[src/rtl/sub_pkg.sv]
// Shared types and helpers for the chunk-serial subtractor.
// Holds the controller state encoding and the carry/borrow inversion used
// when a subtraction is carried out as an addition of the complement.
package sub_pkg;

    typedef enum logic [1:0] {
        IDLE = 2'd0,
        BUSY = 2'd1,
        DONE = 2'd2
    } state_t;

    // a - b - borrow == a + ~b + ~borrow; the carry of that addition is the
    // inverse of the borrow, and the same inversion maps borrow back to carry.
    function automatic logic carry_to_borrow(input logic carry);
        return ~carry;
    endfunction

endpackage

[src/rtl/chunk_sub_cell.sv]
// Combinational W-bit subtract cell: o_diff = i_a - i_b - i_bin (mod 2^W),
// o_bout set when i_a < i_b + i_bin. Built as a + ~b + ~bin so it maps onto
// a plain carry chain.
module chunk_sub_cell
    import sub_pkg::*;
#(
    parameter int W = 4
) (
    input  logic [W-1:0] i_a,
    input  logic [W-1:0] i_b,
    input  logic         i_bin,
    output logic [W-1:0] o_diff,
    output logic         o_bout
);

    logic [W:0] w_sum;

    assign w_sum  = {1'b0, i_a} + {1'b0, ~i_b} + {{W{1'b0}}, carry_to_borrow(i_bin)};
    assign o_diff = w_sum[W-1:0];
    assign o_bout = carry_to_borrow(w_sum[W]);

endmodule

[src/rtl/chunk_serial_subtractor.sv]
// Multi-cycle subtractor: diff = a - b - bin, CHUNK bits per cycle, LSB chunk
// first, with the borrow carried in a register between cycles. Valid/ready
// on both sides; one operation in flight, result held until taken.
// Optional build macro CHUNK_SERIAL_SUB_APPROX_LSB_EN: chunk 0 becomes a ^ b
// with no borrow generation (bin has no effect), latency unchanged.
module chunk_serial_subtractor
    import sub_pkg::*;
#(
    parameter int BITWIDTH = 8,
    parameter int CHUNK    = 4
) (
    input  logic                clk,
    input  logic                rst,
    input  logic                in_valid,
    output logic                in_ready,
    input  logic [BITWIDTH-1:0] a,
    input  logic [BITWIDTH-1:0] b,
    input  logic                bin,
    output logic                out_valid,
    input  logic                out_ready,
    output logic [BITWIDTH:0]   diff
);

    localparam int NUM_CHUNKS = BITWIDTH / CHUNK;
    localparam int CNT_W      = (NUM_CHUNKS > 1) ? $clog2(NUM_CHUNKS) : 1;

    generate
        if ((CHUNK < 1) || (CHUNK > BITWIDTH) || ((BITWIDTH % CHUNK) != 0)) begin : g_bad_chunk
            $error("chunk_serial_subtractor: CHUNK must divide BITWIDTH");
        end
    endgenerate

    state_t                r_state;
    state_t                w_state_next;
    logic [BITWIDTH-1:0]   r_a;
    logic [BITWIDTH-1:0]   r_b;
    logic                  r_borrow;
    logic [CNT_W-1:0]      r_cnt;
    logic [BITWIDTH:0]     r_diff;

    logic [CHUNK-1:0]      w_a_chunks [NUM_CHUNKS];
    logic [CHUNK-1:0]      w_b_chunks [NUM_CHUNKS];
    logic [CHUNK-1:0]      w_a_sel;
    logic [CHUNK-1:0]      w_b_sel;
    logic [CHUNK-1:0]      w_cell_diff;
    logic                  w_cell_bout;
    logic [CHUNK-1:0]      w_chunk_diff;
    logic                  w_chunk_bout;
    logic                  w_last;

    // Split the latched operands into chunk slices so the active one can be
    // picked by the counter.
    genvar gi;
    generate
        for (gi = 0; gi < NUM_CHUNKS; gi++) begin : g_slice
            assign w_a_chunks[gi] = r_a[gi*CHUNK +: CHUNK];
            assign w_b_chunks[gi] = r_b[gi*CHUNK +: CHUNK];
        end
    endgenerate

    assign w_a_sel = w_a_chunks[r_cnt];
    assign w_b_sel = w_b_chunks[r_cnt];
    assign w_last  = (r_cnt == CNT_W'(NUM_CHUNKS - 1));

    chunk_sub_cell #(
        .W (CHUNK)
    ) u_cell (
        .i_a    (w_a_sel),
        .i_b    (w_b_sel),
        .i_bin  (r_borrow),
        .o_diff (w_cell_diff),
        .o_bout (w_cell_bout)
    );

`ifdef CHUNK_SERIAL_SUB_APPROX_LSB_EN
    // Lowest chunk is a carry-free XOR; the borrow it hands upward is zero,
    // which also makes the latched bin irrelevant.
    assign w_chunk_diff = (r_cnt == '0) ? (w_a_sel ^ w_b_sel) : w_cell_diff;
    assign w_chunk_bout = (r_cnt == '0) ? 1'b0 : w_cell_bout;
`else
    assign w_chunk_diff = w_cell_diff;
    assign w_chunk_bout = w_cell_bout;
`endif

    // Controller state register.
    always_ff @(posedge clk or posedge rst) begin
        if (rst) begin
            r_state <= IDLE;
        end else begin
            r_state <= w_state_next;
        end
    end

    // Next-state and handshake outputs; acceptance only in IDLE, result only in DONE.
    always_comb begin
        w_state_next = r_state;
        in_ready     = 1'b0;
        out_valid    = 1'b0;
        case (r_state)
            IDLE: begin
                in_ready = 1'b1;
                if (in_valid) begin
                    w_state_next = BUSY;
                end
            end
            BUSY: begin
                if (w_last) begin
                    w_state_next = DONE;
                end
            end
            DONE: begin
                out_valid = 1'b1;
                if (out_ready) begin
                    w_state_next = IDLE;
                end
            end
            default: begin
                w_state_next = IDLE;
            end
        endcase
    end

    // Datapath: latch operands on acceptance, then fold one chunk per BUSY cycle
    // into the result; the result is left in place after the handshake.
    always_ff @(posedge clk or posedge rst) begin
        if (rst) begin
            r_a      <= '0;
            r_b      <= '0;
            r_borrow <= 1'b0;
            r_cnt    <= '0;
            r_diff   <= '0;
        end else begin
            case (r_state)
                IDLE: begin
                    if (in_valid) begin
                        r_a      <= a;
                        r_b      <= b;
                        r_borrow <= bin;
                        r_cnt    <= '0;
                    end
                end
                BUSY: begin
                    r_borrow <= w_chunk_bout;
                    for (int k = 0; k < NUM_CHUNKS; k++) begin
                        if (r_cnt == CNT_W'(k)) begin
                            r_diff[k*CHUNK +: CHUNK] <= w_chunk_diff;
                        end
                    end
                    if (w_last) begin
                        r_diff[BITWIDTH] <= w_chunk_bout;
                    end else begin
                        r_cnt <= r_cnt + CNT_W'(1);
                    end
                end
                default: begin
                end
            endcase
        end
    end

    assign diff = r_diff;

endmodule

[config.mk]
export PLATFORM = ihp-sg13g2
export DESIGN_NAME = chunk_serial_subtractor
export DESIGN_NICKNAME = d
export VERILOG_FILES = /design/src/rtl/sub_pkg.sv /design/src/rtl/chunk_sub_cell.sv /design/src/rtl/chunk_serial_subtractor.sv
export SDC_FILE = /design/constraint.sdc
export NUM_CORES = 1
export LEC_CHECK = 0
export ABC_CLOCK_PERIOD_IN_PS = 3600
export BUFFER_PORTS_ARGS = -buffer_cell sg13g2_buf_1
export CAP_MARGIN = 30
export CORE_MARGIN = 20
export CORE_UTILIZATION = 58
export DETAILED_ROUTE_END_ITERATION = 10
export PLACE_DENSITY = 0.95
export SETUP_SLACK_MARGIN = 0.05
export SLEW_MARGIN = 20
export SYNTH_ARGS = -nofsm -noshare
export SYNTH_HDL_FRONTEND = slang
export SYNTH_HIERARCHICAL = 1
export SYNTH_SLANG_ARGS = --single-unit
[constraint.sdc]
create_clock -name clk -period 3.6 [get_ports clk]
set_input_delay 0 -clock clk [delete_from_list [all_inputs] [get_ports clk]]
set_output_delay 0 -clock clk [all_outputs]
set_load 0.02 [all_outputs]
; Word-level counts from Yosys, hierarchy flattened
; Cells that the tools add are included.
[totals]
regBits = 29
latch_bits = 0
ram_bits = 0
mem_bits_ro = 0
input_bits = 21
n_memories = 0
[classes]
n_addsub = 3
mul = 0
div = 0
magnitude_cmp = 1
eq_ne = 5
shift = 0
mux = 17
bitwise = 5
n_reduce_logical = 7
[ops]
columns = cell, n
row1 = 2-to-1 mux 4 bit, 6
row2 = AND reduction 2 bit, 4
row3 = 2-to-1 mux 2 bit, 3
row4 = "inequality test 2 bit, second input constant", 3
row5 = one-hot mux 2 bit (3 select lines), 1
row6 = adder 4 x 4 -> 5 bit, 1
row7 = adder 5 x 1 -> 5 bit, 1
row8 = 2-to-1 mux 1 bit, 5
row9 = NOT 4 bit, 1
row10 = one-hot mux 1 bit (2 select lines), 2
row11 = NOT 1 bit, 3
row12 = AND reduction 3 bit, 1
row13 = "== test 2 x 1 -> 1 bit, second input constant", 1
row14 = "== test 2 bit, second input constant", 1
row15 = ">= comparator 2 bit, second input constant", 1
row16 = logical NOT 2 bit, 1
row17 = NOT 1 -> 2 bit, 1
row18 = nonzero test 2 bit, 1
row19 = "adder 1 bit, second input constant", 1

; Longest topological paths before layout
; Gate-level depths: netlist (run 1).
[logic_depth]
ltp_word = 9
depth_mapped = 8
ltp_nobuf = 7

; By module
; The synthesis (run 1) kept the hierarchy.
[by_module_without_submodules]
columns = mod, instances, cells_each, area_per_inst_um2, seq_area_each_um2
row1 = chunk_serial_subtractor, 1, 85, 2269.8, 1420.7
row2 = chunk_sub_cell, 1, 33, 346.6, 0.0

; Worst setup path before layout (run 1)
; OpenSTA, ideal clock, no wires.
[synth_timing]
kind = register -> register
start = reg r_cnt
end = reg r_borrow
t_arrival_ns = 1.259
setup_slack_ns = 2.212
path_stages_with_launch = 9
cell_sequence = dfrbpq_1 -> buf_1 -> mux2_1 -> nand2b_2 -> nand4_1 -> a221oi_1 -> or3_1 -> o21ai_1 -> nor3_1
[synth_via]
elab_cells_between_ends = 12
[synth_rtl]
columns = item, line
row1 = start: declaration, chunk_serial_subtractor.sv:38  ; logic [CNT_W-1:0] r_cnt;
row2 = start signal: assignment, chunk_serial_subtractor.sv:152  ; r_cnt <= r_cnt + CNT_W'(1);
row3 = NOT 1 -> 2 bit (implied by the code), chunk_serial_subtractor.sv:61  ; assign w_a_sel = w_a_chunks[r_cnt];
row4 = 2-to-1 mux 4 bit (implied by the code) (3 in a row), chunk_serial_subtractor.sv:61
row5 = via w_a_sel[0], chunk_serial_subtractor.sv:43  ; logic [CHUNK-1:0] w_a_sel;
row6 = adder 4 x 4 -> 5 bit, chunk_sub_cell.sv:18  ; assign w_sum = {1'b0, i_a} + {1'b0, ~i_b} + {{W{1'b0}}, carry_to_borrow(i_bin)};
row7 = adder 5 x 1 -> 5 bit, chunk_sub_cell.sv:18
row8 = NOT 1 bit, sub_pkg.sv:15  ; return ~carry;
row9 = via w_cell_bout, chunk_serial_subtractor.sv:46  ; logic w_cell_bout;
row10 = one-hot mux 1 bit (2 select lines), chunk_serial_subtractor.sv:133  ; case (r_state)
row11 = end signal: assignment, chunk_serial_subtractor.sv:138  ; r_borrow <= bin;
row12 = end signal: assignment, chunk_serial_subtractor.sv:143  ; r_borrow <= w_chunk_bout;
row13 = end: declaration, chunk_serial_subtractor.sv:37  ; logic r_borrow;
; The timed path passes the listed nets, and every way through them passes these cells. The select of a mux whose other input is x is not followed.
; A chain may end at the register's enable or synchronous reset.

; Worst setup path in the final report (run 1)
; Ends and elaborated chain as after synthesis.

==> summary.md, run 1 <==
| Metric | Value |
|---|---|
| Crit path max-delay cell type | `nand4_1` |
| Vias | `1074` |
| CP Depth | `8` |
| Vias per Instance | `roughly 5.8` |
| TritonCTS clock tree | `built` |
| 1st-iter DRT viols | `between 100 and 150` |
| Maxcap violations | `0` |
| Fin. max-slew vios | `0` |
| CP Launch Type | `flop` |
| Clock Path Buffers | `2` |
| DRT Metal2 WL | `~2.7 mm` |
| DR WL/cell | `about 27 um` |
| Post-route clock period utilization | `between 40% and 50%` |
| RSZ-0062 raised after global routing | `false` |
| Clock skew | `approximately 0.0057 ns` |
| Vias in the first global route | `1094` |
| I/O pins | `32` |
| Initial antenna violation count | `0` |
| Final wirelength | `~4.9 mm` |
| Crit. End Element | `flop` |
| Worst-path maximum fanout | `8` |
| Slew @ Worst Pin | `approximately 0.27 ns` |
| Max transition margin | `about nine tenths` |
| Tapcells | `0` |
| Status | `complete, no violations` |
| Share of layout cells above drive strength 1 | `a little over a tenth` |
| Routed wl Metal4 | `between 200 and 300 um` |
| Yosys cell types | `25` |
| Placed cell area | `2838 um^2` |
| Syn. warnings | `4` |
| Mean post-synth cell area | `~22 um^2` |
| Sum Neg Setup Slack | `0 ns` |
| Synthesized area | `approximately 2600 um^2` |
| Total grt overflow | `0` |
| Seq cells post-synth | `29` |
| Metal3 WL | `approximately 1.9 mm` |
| Post-route minimum period | `1.639 ns` |
| Pins over their fanout limit | `0` |
| Largest net degree at the start of global routing | `9` |
| All-Layer GR Usage | `between 6 and 7%` |
| Clock sinks | `29` |
| DRT Pass-1 Iters | `4` |
| Worst Path Class, Setup | `flop to flop` |
| Cells along the critical path | `buf_1, mux2_1, nand2b_2, nand4_1, a221oi_1, or3_1, o21ai_1, nor3_1` |
| CTS Buf Count | `9` |
| Top_reg_cell synth | `dfrbpq_1` |
| Post-synth net total | `139` |
| Die W | `roughly 110 um` |
| Worst-case reg-to-reg path depth | `8` |
| Hold Path Class | `input port to async pin` |
| Finished Cell Area | `3246 um^2` |
| Nets | `between 200 and 250` |
| Post-Synthesis Cells | `118` |
| Drt drc | `0` |
| Sequential fraction of the synthesis area | `about 54%` |
| Die ar. | `approximately 11000 um^2` |
| Worst EP required | `3.71 ns` |
| Port bufs | `31` |
| Fmax | `~0.61 GHz` |
| H-tree depth | `3` |
| Clock Latency Late Sink | `between 0.2 and 0.25 ns` |
| Starting Density | `61.02%` |
| Row cnt | `17` |
| Post-DRT Antenna Nets | `0` |
| CP top delay family | `simple AND/OR/NAND/NOR gates` |
| CTS root buffer | `buf_2` |
| Core area | `approximately 4300 um^2` |
| Worst-path clk slew | `0.05 ns` |
| Crit path DAT | `1.75 ns` |
| Bufs and invs on worst path | `1` |
| Final Setup Violations | `0` |
| Antenna cells | `0` |
| Detailed placement HPWL | `3.621 mm` |
| Final Hold Vio Count | `0` |
| Die extent in y | `roughly 110 um` |
| Fill cells | `approximately 170` |
| Max incr delay on CP | `roughly 0.27 ns` |
| GPL Wtd Cong | `between 0.5 and 0.6` |
| Synth-to-Final Area Change | `24.06%` |
| Global-route wire length before repair | `approximately 7.5 mm` |
per-stage QoR:
| stage | utilization (%) | setup slack [ns] | cells | hold WS [ns] |
|---|---|---|---|---|
| floorplan | - | 2.212 | 118 | 0.1131 |
| CTS | 75.33 | 1.972 | 183 | 0.006322 |
| global route | 75.71 | 1.817 | 184 | 0.1126 |
| detailed placement | 66.19 | 1.989 | 153 | 0.1890 |
| global placement | 66.19 | 2.125 | 153 | 0.1873 |
| finish | 75.71 | 1.961 | 184 | 0.1166 |
Yosys cell counts (3+ instances only):
cell type  number  area (um^2)
nand2b_2        3        43.55
mux2_2          6        119.8
mux2_1         27        489.9
nor2b_1         3        27.22
nand2_1         3        21.77
nand2b_1        9        81.65
xnor2_1         3        43.55
a221oi_1        4        58.06
inv_1           5        27.22
a21oi_1         3        27.22
nor2_1          4        29.03
dfrbpq_1       29         1421
nor3_1          3        27.22
routing by layer:
metal | up-vias | share of wire (%) | global-route usage (%)
Metal1 | 566 | - | -
Metal2 | 464 | 56 | 18.06
Metal3 | 44 | 39 | 8.752
Metal4 | 0 | 5.4 | 0.3481
Metal5 | - | 0 | 0
layout make-up:
cell class	instances	area, um^2	area share (%)
Timing Repair Buffer	57	586.1	18.05
Inverter	5	27.22	0.8385
Clock inverter	3	16.33	0.5031
Sequential cell	29	1421	43.77
Clock buffer	9	81.65	2.515
Multi-Input combinational cell	81	1114	34.32
timing repair:
action | in CTS | in global routing
hold endpoints to repair | 18 | 1
gates resized for setup | 0 | 0
hold buffers | 18 | 1
setup buffers | 0 | 0
worst reg2reg max path: stages (launching register included):
cell and delay [ns]:
dfrbpq_1 0.24, buf_1 0.23, mux2_1 0.24, nand2b_2 0.07
nand4_1 0.27, a221oi_1 0.20, or3_1 0.14, o21ai_1 0.07
nor3_1 0.07
kinds of logic after synthesis:
kind of cell / count (synthesis) / share of synthesized area [%]
compound gates: 10 / 4.438
buf+inv: 8 / 3.121
flops: 29 / 54.30
simple gates: 33 / 12.07
xor+xnor: 5 / 2.774
mux: 33 / 23.30
flip-flops by register name, indices dropped and copies added, names as in the netlist:
register	flops
diff	9
r_a	8
r_b	8
r_borrow	1
r_cnt	1
r_state	2
layout by cell type, fill, tap and decap left out, drive strengths merged, types with 4 or more instances in the layout:
master / n
buf: 47
mux2: 33
dfrbpq: 29
dlygate4sd3: 19
nand2b: 12
inv: 8
nor2: 5
a221oi: 4
nand2: 4
worst paths after layout:
kind,start,to,slack (ns)
worst max-delay path,r_cnt,r_borrow,1.96
worst min-delay path,rst,r_a[1],0.12
worst max register to register,r_cnt,r_borrow,1.96
worst min register to register,diff[7],diff[7],0.32
max in group asynchronous,rst,diff[6],2.97
min in group clk,b[6],r_b[6],0.32
Power of run 1 is not shown: default switching activity piles up to over one toggle a cycle in this logic, so the estimate is an artifact.
==> run 2, diff against run 1 <==
- ABC_CLOCK_PERIOD_IN_PS: 3600 -> 1400
- CORE_UTILIZATION: 58 -> 49
- PLACE_DENSITY: 0.95 -> 0.88
- clock period: 3.6 -> 1.4 ns (I/O delays scaled with it)
==> summary.md, run 2 (same netlist as run 1, synthesis figures left out) <==
| Metric | Value |
|---|---|
| Placed cell area | `2847 um^2 (was 2838 um^2)` |
| Crit path DAT | `1.39 ns (was 1.75 ns)` |
| H-tree depth | `3 (unchanged)` |
| DR WL/cell | `23.45 um (was 26.53 um)` |
| Largest net degree at the start of global routing | `9 (unchanged)` |
| Worst Path Class, Setup | `flop to flop (unchanged)` |
| Total grt overflow | `0 (unchanged)` |
| Tapcells | `0 (unchanged)` |
| Share of layout cells above drive strength 1 | `14.97% (was 10.87%)` |
| Initial antenna violation count | `0 (unchanged)` |
| RSZ-0062 raised after global routing | `false (unchanged)` |
| Antenna cells | `0 (unchanged)` |
| Fin cells | `187 (was 184)` |
| Core area | `4932 um^2 (was 4287 um^2)` |
| Hold Path Class | `input port to flop (was input port to async pin)` |
| Vias in the first global route | `1100 (was 1094)` |
| Crit. End Element | `flop (unchanged)` |
| Nets | `207 (was 204)` |
| Pins over their fanout limit | `0 (unchanged)` |
| Vias | `1036 (was 1074)` |
| Most frequent cells in the layout | `buf_1, dfrbpq_1, mux2_1 (unchanged)` |
| Global-route wire length before repair | `7.027 mm (was 7.531 mm)` |
| Worst EP required | `1.50 ns (was 3.71 ns)` |
| Post-DRT Antenna Nets | `0 (unchanged)` |
| Drt drc | `0 (unchanged)` |
| Most frequent CP cell | `mux2_1` |
| Crit path max-delay cell type | `dfrbpq_2 (was nand4_1)` |
| Die W | `113.1 um (was 107.2 um)` |
| Sum Neg Setup Slack | `0 ns (unchanged)` |
| Max transition margin | `88.93% (was 89.24%)` |
| CTS Buf Count | `9 (unchanged)` |
| Post-route minimum period | `1.284 ns (was 1.639 ns)` |
| Worst-path maximum fanout | `7 (was 8)` |
| Die extent in y | `113.1 um (was 107.2 um)` |
| Most common cell after layout, fill and taps aside | `buf_1 (unchanged)` |
| Worst-path clk slew | `0.04 ns (was 0.05 ns)` |
| Post-route clock period utilization | `91.72% (was 45.54%)` |
| Fin. max-slew vios | `0 (unchanged)` |
| GPL Wtd Cong | `0.5217 (was 0.5282)` |
| Finished Cell Area | `3328 um^2 (was 3246 um^2)` |
| Clock sinks | `29 (unchanged)` |
| Final Setup Violations | `0 (unchanged)` |
| Starting Density | `53.05% (was 61.02%)` |
| Port bufs | `31 (unchanged)` |
| Maxcap violations | `0 (unchanged)` |
| DRT Pass-1 Iters | `4 (unchanged)` |
| Synth-to-Final Area Change | `27.18% (was 24.06%)` |
| CP Launch Type | `flop (unchanged)` |
| Final wirelength | `4.386 mm (was 4.882 mm)` |
| CTS root buffer | `buf_4 (was buf_2)` |
| Row cnt | `18 (was 17)` |
| Clock Latency Late Sink | `0.22 ns (was 0.23 ns)` |
| Die ar. | `12780 um^2 (was 11480 um^2)` |
| Vias per Instance | `5.540 (was 5.837)` |
| Final Hold Vio Count | `0 (unchanged)` |
| All-Layer GR Usage | `5.261% (was 6.474%)` |
| I/O pins | `32 (unchanged)` |
| Slew @ Worst Pin | `0.2775 ns (was 0.2697 ns)` |
| Detailed placement HPWL | `3.450 mm (was 3.621 mm)` |
| Cells along the critical path | `mux2_1, nand2b_2, nand4_1, buf_2, a221oi_1, or3_1, buf_1, mux2_1 (was buf_1, mux2_1, nand2b_2, nand4_1, a221oi_1, or3_1, o21ai_1, nor3_1)` |
| Clock skew | `0.002667 ns (was 0.005660 ns)` |
| Largest register FFs | `9 (unchanged)` |
| Clock Path Buffers | `2 (unchanged)` |
| Status | `complete, no violations (unchanged)` |
| TritonCTS clock tree | `built (unchanged)` |
| Max incr delay on CP | `0.22 ns (was 0.27 ns)` |
| CP top delay family | `simple AND/OR/NAND/NOR gates (unchanged)` |
| Bufs and invs on worst path | `2 (was 1)` |
| 1st-iter DRT viols | `43 (was 126)` |
| Placed Cells | `154 (was 153)` |
| Fmax | `0.7787 GHz (was 0.6100 GHz)` |
[run 2: cell types whose count changed in the layout (fill, tap and decap cells not counted), sizes merged]
cell,change
buf,+4
dlygate4sd3,-1
[run 2: path summary, 6_finish.rpt]
| check | from | to | slack (ns) | cells after the start |
|---|---|---|---|---|
| max in group asynchronous | rst | diff[8] | 0.86 | 4 |
| setup / recovery | r_cnt | diff[8] | 0.12 | 8 |
| min in group asynchronous | rst | r_b[4] | 0.11 | 2 |
| setup reg to reg | r_cnt | diff[8] | 0.12 | 8 |
| hold / removal | bin | r_borrow | 0.02 | 3 |
| hold reg to reg | diff[4] | diff[4] | 0.32 | 1 |
[run 2: layout make-up]
| type | instances | area [um^2] |
|---|---|---|
| inverters | 5 | 27.22 |
| flip-flops and latches | 29 | 1422 |
| clock inverters | 3 | 16.33 |
| repair buffers | 60 | 606.0 |
| clock buffers | 9 | 130.6 |
| fillers | 221 | 1604 |
| multi-input cells | 81 | 1125 |
[run 2: through the flow]
stage	util (%)	hold WS (ns)	worst slack [ns]
finish	67.48	0.02333	0.1159
floorplan	-	0.1131	0.08432
detailed placement	57.73	0.1891	-0.002803
global placement	57.73	0.1870	0.05539
global route	67.48	0.03056	0.03827
CTS	66.81	0.02113	0.05751
[run 2: repair_timing]
action	in CTS	in global routing
setup buffers	1	2
hold buffers	18	0
pin swaps	1	4
gates resized for setup	0	6
endpoints found under the hold margin	18	0
gates cloned	0	0
endpoints found under the setup margin	1	6
[run 2: worst min-delay path: stages]
cell and delay (ns):
buf_1 0.05, nor3_1 0.04, nor3_2 0.08
[run 2: per-layer routing]
layer | GRT usage [%] | vias up | wire length [um] | share of wire, %
Metal5 | 0 | - | 0 | 0
Metal4 | 0.1534 | 0 | 152 | 3.5
Metal3 | 8.276 | 30 | 1980 | 45
Metal2 | 13.27 | 431 | 2254 | 51
Metal1 | - | 575 | - | -
Power of run 2 is left out for the same reason.
==> run 3, diff against run 2 <==
--- a/config.mk
+++ b/config.mk
@@ -12,4 +12,5 @@
 export CORE_UTILIZATION = 49
 export DETAILED_ROUTE_END_ITERATION = 10
+export HOLD_SLACK_MARGIN = 0.03
 export PLACE_DENSITY = 0.88
 export SETUP_SLACK_MARGIN = 0.05
==> constraint.sdc (replaced) <==
create_clock -name clk -period 1.4 [get_ports clk]
set_input_delay 0.42 -clock clk [delete_from_list [all_inputs] [get_ports clk]]
set_output_delay 0.42 -clock clk [all_outputs]
set_load 0.02 [all_outputs]
==> summary.md, run 3 (same netlist as run 1, synthesis figures left out) <==
| Metric | Value |
|---|---|
| Die W | `113.1 um (unchanged)` |
| All-Layer GR Usage | `5.138% (was 5.261%)` |
| Final Hold Vio Count | `0 (unchanged)` |
| Max incr delay on CP | `0.23 ns (was 0.22 ns)` |
| Vias per Instance | `5.895 (was 5.540)` |
| Nets | `191 (was 207)` |
| Antenna cells | `0 (unchanged)` |
| H-tree depth | `3 (unchanged)` |
| Cells along the critical path | `mux2_2, or2_1, nand4_1, a221oi_1, or3_1, o21ai_1, nor3_1 (was mux2_1, nand2b_2, nand4_1, buf_2, a221oi_1, or3_1, buf_1, mux2_1)` |
| Most common cell after layout, fill and taps aside | `buf_1 (unchanged)` |
| Sum Neg Setup Slack | `0 ns (unchanged)` |
| Core area | `4932 um^2 (unchanged)` |
| Drt drc | `0 (unchanged)` |
| Vias | `1008 (was 1036)` |
| Area occupied by multi-input gates | `1118 um^2 (was 1125 um^2)` |
| Metal3 WL | `1.990 mm (was 1.980 mm)` |
| Clock skew | `0.004475 ns (was 0.002667 ns)` |
| Most frequent cells in the layout | `buf_1, dfrbpq_1, mux2_1 (unchanged)` |
| Bufs and invs on worst path | `0 (was 2)` |
| CTS Buf Count | `9 (unchanged)` |
| Worst EP required | `1.48 ns (was 1.50 ns)` |
| Worst-path clk slew | `0.03 ns (was 0.04 ns)` |
| Post-DRT Antenna Nets | `0 (unchanged)` |
| Vias in the first global route | `1041 (was 1100)` |
| Maxcap violations | `0 (unchanged)` |
| Worst-path maximum fanout | `7 (unchanged)` |
| Slew @ Worst Pin | `0.2497 ns (was 0.2775 ns)` |
| Routed wl Metal4 | `196 um (was 152 um)` |
| Die extent in y | `113.1 um (unchanged)` |
| Pins over their fanout limit | `0 (unchanged)` |
| Detailed placement HPWL | `3.345 mm (was 3.450 mm)` |
| Clock sinks | `29 (unchanged)` |
| Fmax | `0.7523 GHz (was 0.7787 GHz)` |
| Post-CTS Hold Fix Bufs | `0 (was 18)` |
| Clock Latency Late Sink | `0.21 ns (was 0.22 ns)` |
| Status | `complete, no violations (unchanged)` |
| Starting Density | `53.05% (unchanged)` |
| CP top delay family | `simple AND/OR/NAND/NOR gates (unchanged)` |
| Total grt overflow | `0 (unchanged)` |
| Global-route wire length before repair | `6.696 mm (was 7.027 mm)` |
| Die ar. | `12780 um^2 (unchanged)` |
| Hold Path Class | `flop to flop (was input port to flop)` |
| FF+latch area | `1422 um^2 (unchanged)` |
| Core Util, Final | `62.58% (was 67.48%)` |
| Final wirelength | `4.239 mm (was 4.386 mm)` |
| Fin cells | `171 (was 187)` |
| Largest net degree at the start of global routing | `9 (unchanged)` |
| Post-route clock period utilization | `94.94% (was 91.72%)` |
| Port bufs | `31 (unchanged)` |
| Largest register FFs | `9 (unchanged)` |
| Synth-to-Final Area Change | `17.96% (was 27.18%)` |
| Crit path max-delay cell type | `dfrbpq_2 (unchanged)` |
| Worst Path Class, Setup | `flop to flop (unchanged)` |
| 1st-iter DRT viols | `50 (was 43)` |
| DRT Metal2 WL | `2.052 mm (was 2.254 mm)` |
| CP Launch Type | `flop (unchanged)` |
| Fill cells | `247 (was 221)` |
| Tapcells | `0 (unchanged)` |
| TritonCTS clock tree | `built (unchanged)` |
| DR WL/cell | `24.79 um (was 23.45 um)` |
| Post-route minimum period | `1.329 ns (was 1.284 ns)` |
| Placed Cells | `156 (was 154)` |
| Initial antenna violation count | `0 (unchanged)` |
| I/O pins | `32 (unchanged)` |
| GPL Wtd Cong | `0.5220 (was 0.5217)` |
| Clock Path Buffers | `2 (unchanged)` |
| DRT Pass-1 Iters | `4 (unchanged)` |
| Max transition margin | `90.04% (was 88.93%)` |
| Crit path DAT | `1.41 ns (was 1.39 ns)` |
| CTS root buffer | `buf_4 (unchanged)` |
| Fin. max-slew vios | `0 (unchanged)` |
| Crit. End Element | `flop (unchanged)` |
| RSZ-0062 raised after global routing | `true (was false)` |
| Share of layout cells above drive strength 1 | `16.37% (was 14.97%)` |
| Row cnt | `18 (unchanged)` |
| Final Setup Violations | `0 (unchanged)` |
-- run 3: repair_timing --
action / in CTS / in global routing
resized for setup: 2 / 2
pin swaps: 2 / 1
endpoints found under the setup margin: 4 / 5
setup buffers: 1 / 2
-- run 3: final timing paths --
path | from | endpoint | slack, ns | cells after the start
max reg2reg | r_cnt | r_borrow | 0.07 | 7
min reg2reg | diff[0] | diff[0] | 0.31 | 1
min | diff[0] | diff[0] | 0.31 | 1
min in group asynchronous | rst | diff[7] | 0.55 | 2
max in group asynchronous | rst | diff[4] | 0.56 | 3
max | r_cnt | r_borrow | 0.07 | 7
-- run 3: layout make-up --
| class | count | share of cell area, % |
|---|---|---|
| clock inverter | 3 | 0.5291 |
| clock buffer | 9 | 4.233 |
| multi-input combinational | 81 | 36.21 |
| inverter | 5 | 0.8818 |
| timing repair buffer | 44 | 12.05 |
| sequential | 29 | 46.09 |
-- run 3: routing by layer --
layer | share of wire, % | GRT usage, % | vias up
Metal5 | 0 | 0 | -
Metal4 | 4.6 | 0.2684 | 0
Metal1 | - | - | 539
Metal2 | 48 | 12.31 | 433
Metal3 | 47 | 8.477 | 36
-- run 3: stage by stage --
stage / hold WS, ns / setup WS [ns] / instance area (um^2)
after global routing: 0.3273 / 0.008820 / 3086
final: 0.3143 / 0.07077 / 3086
after CTS: 0.3176 / 0.06106 / 3068
after floorplan: 0.2812 / 0.08432 / 2618
after global placement: 0.3070 / 0.06096 / 2910
after detailed placement: 0.3080 / -0.03950 / 2910
Power of run 3 is left out for the same reason.
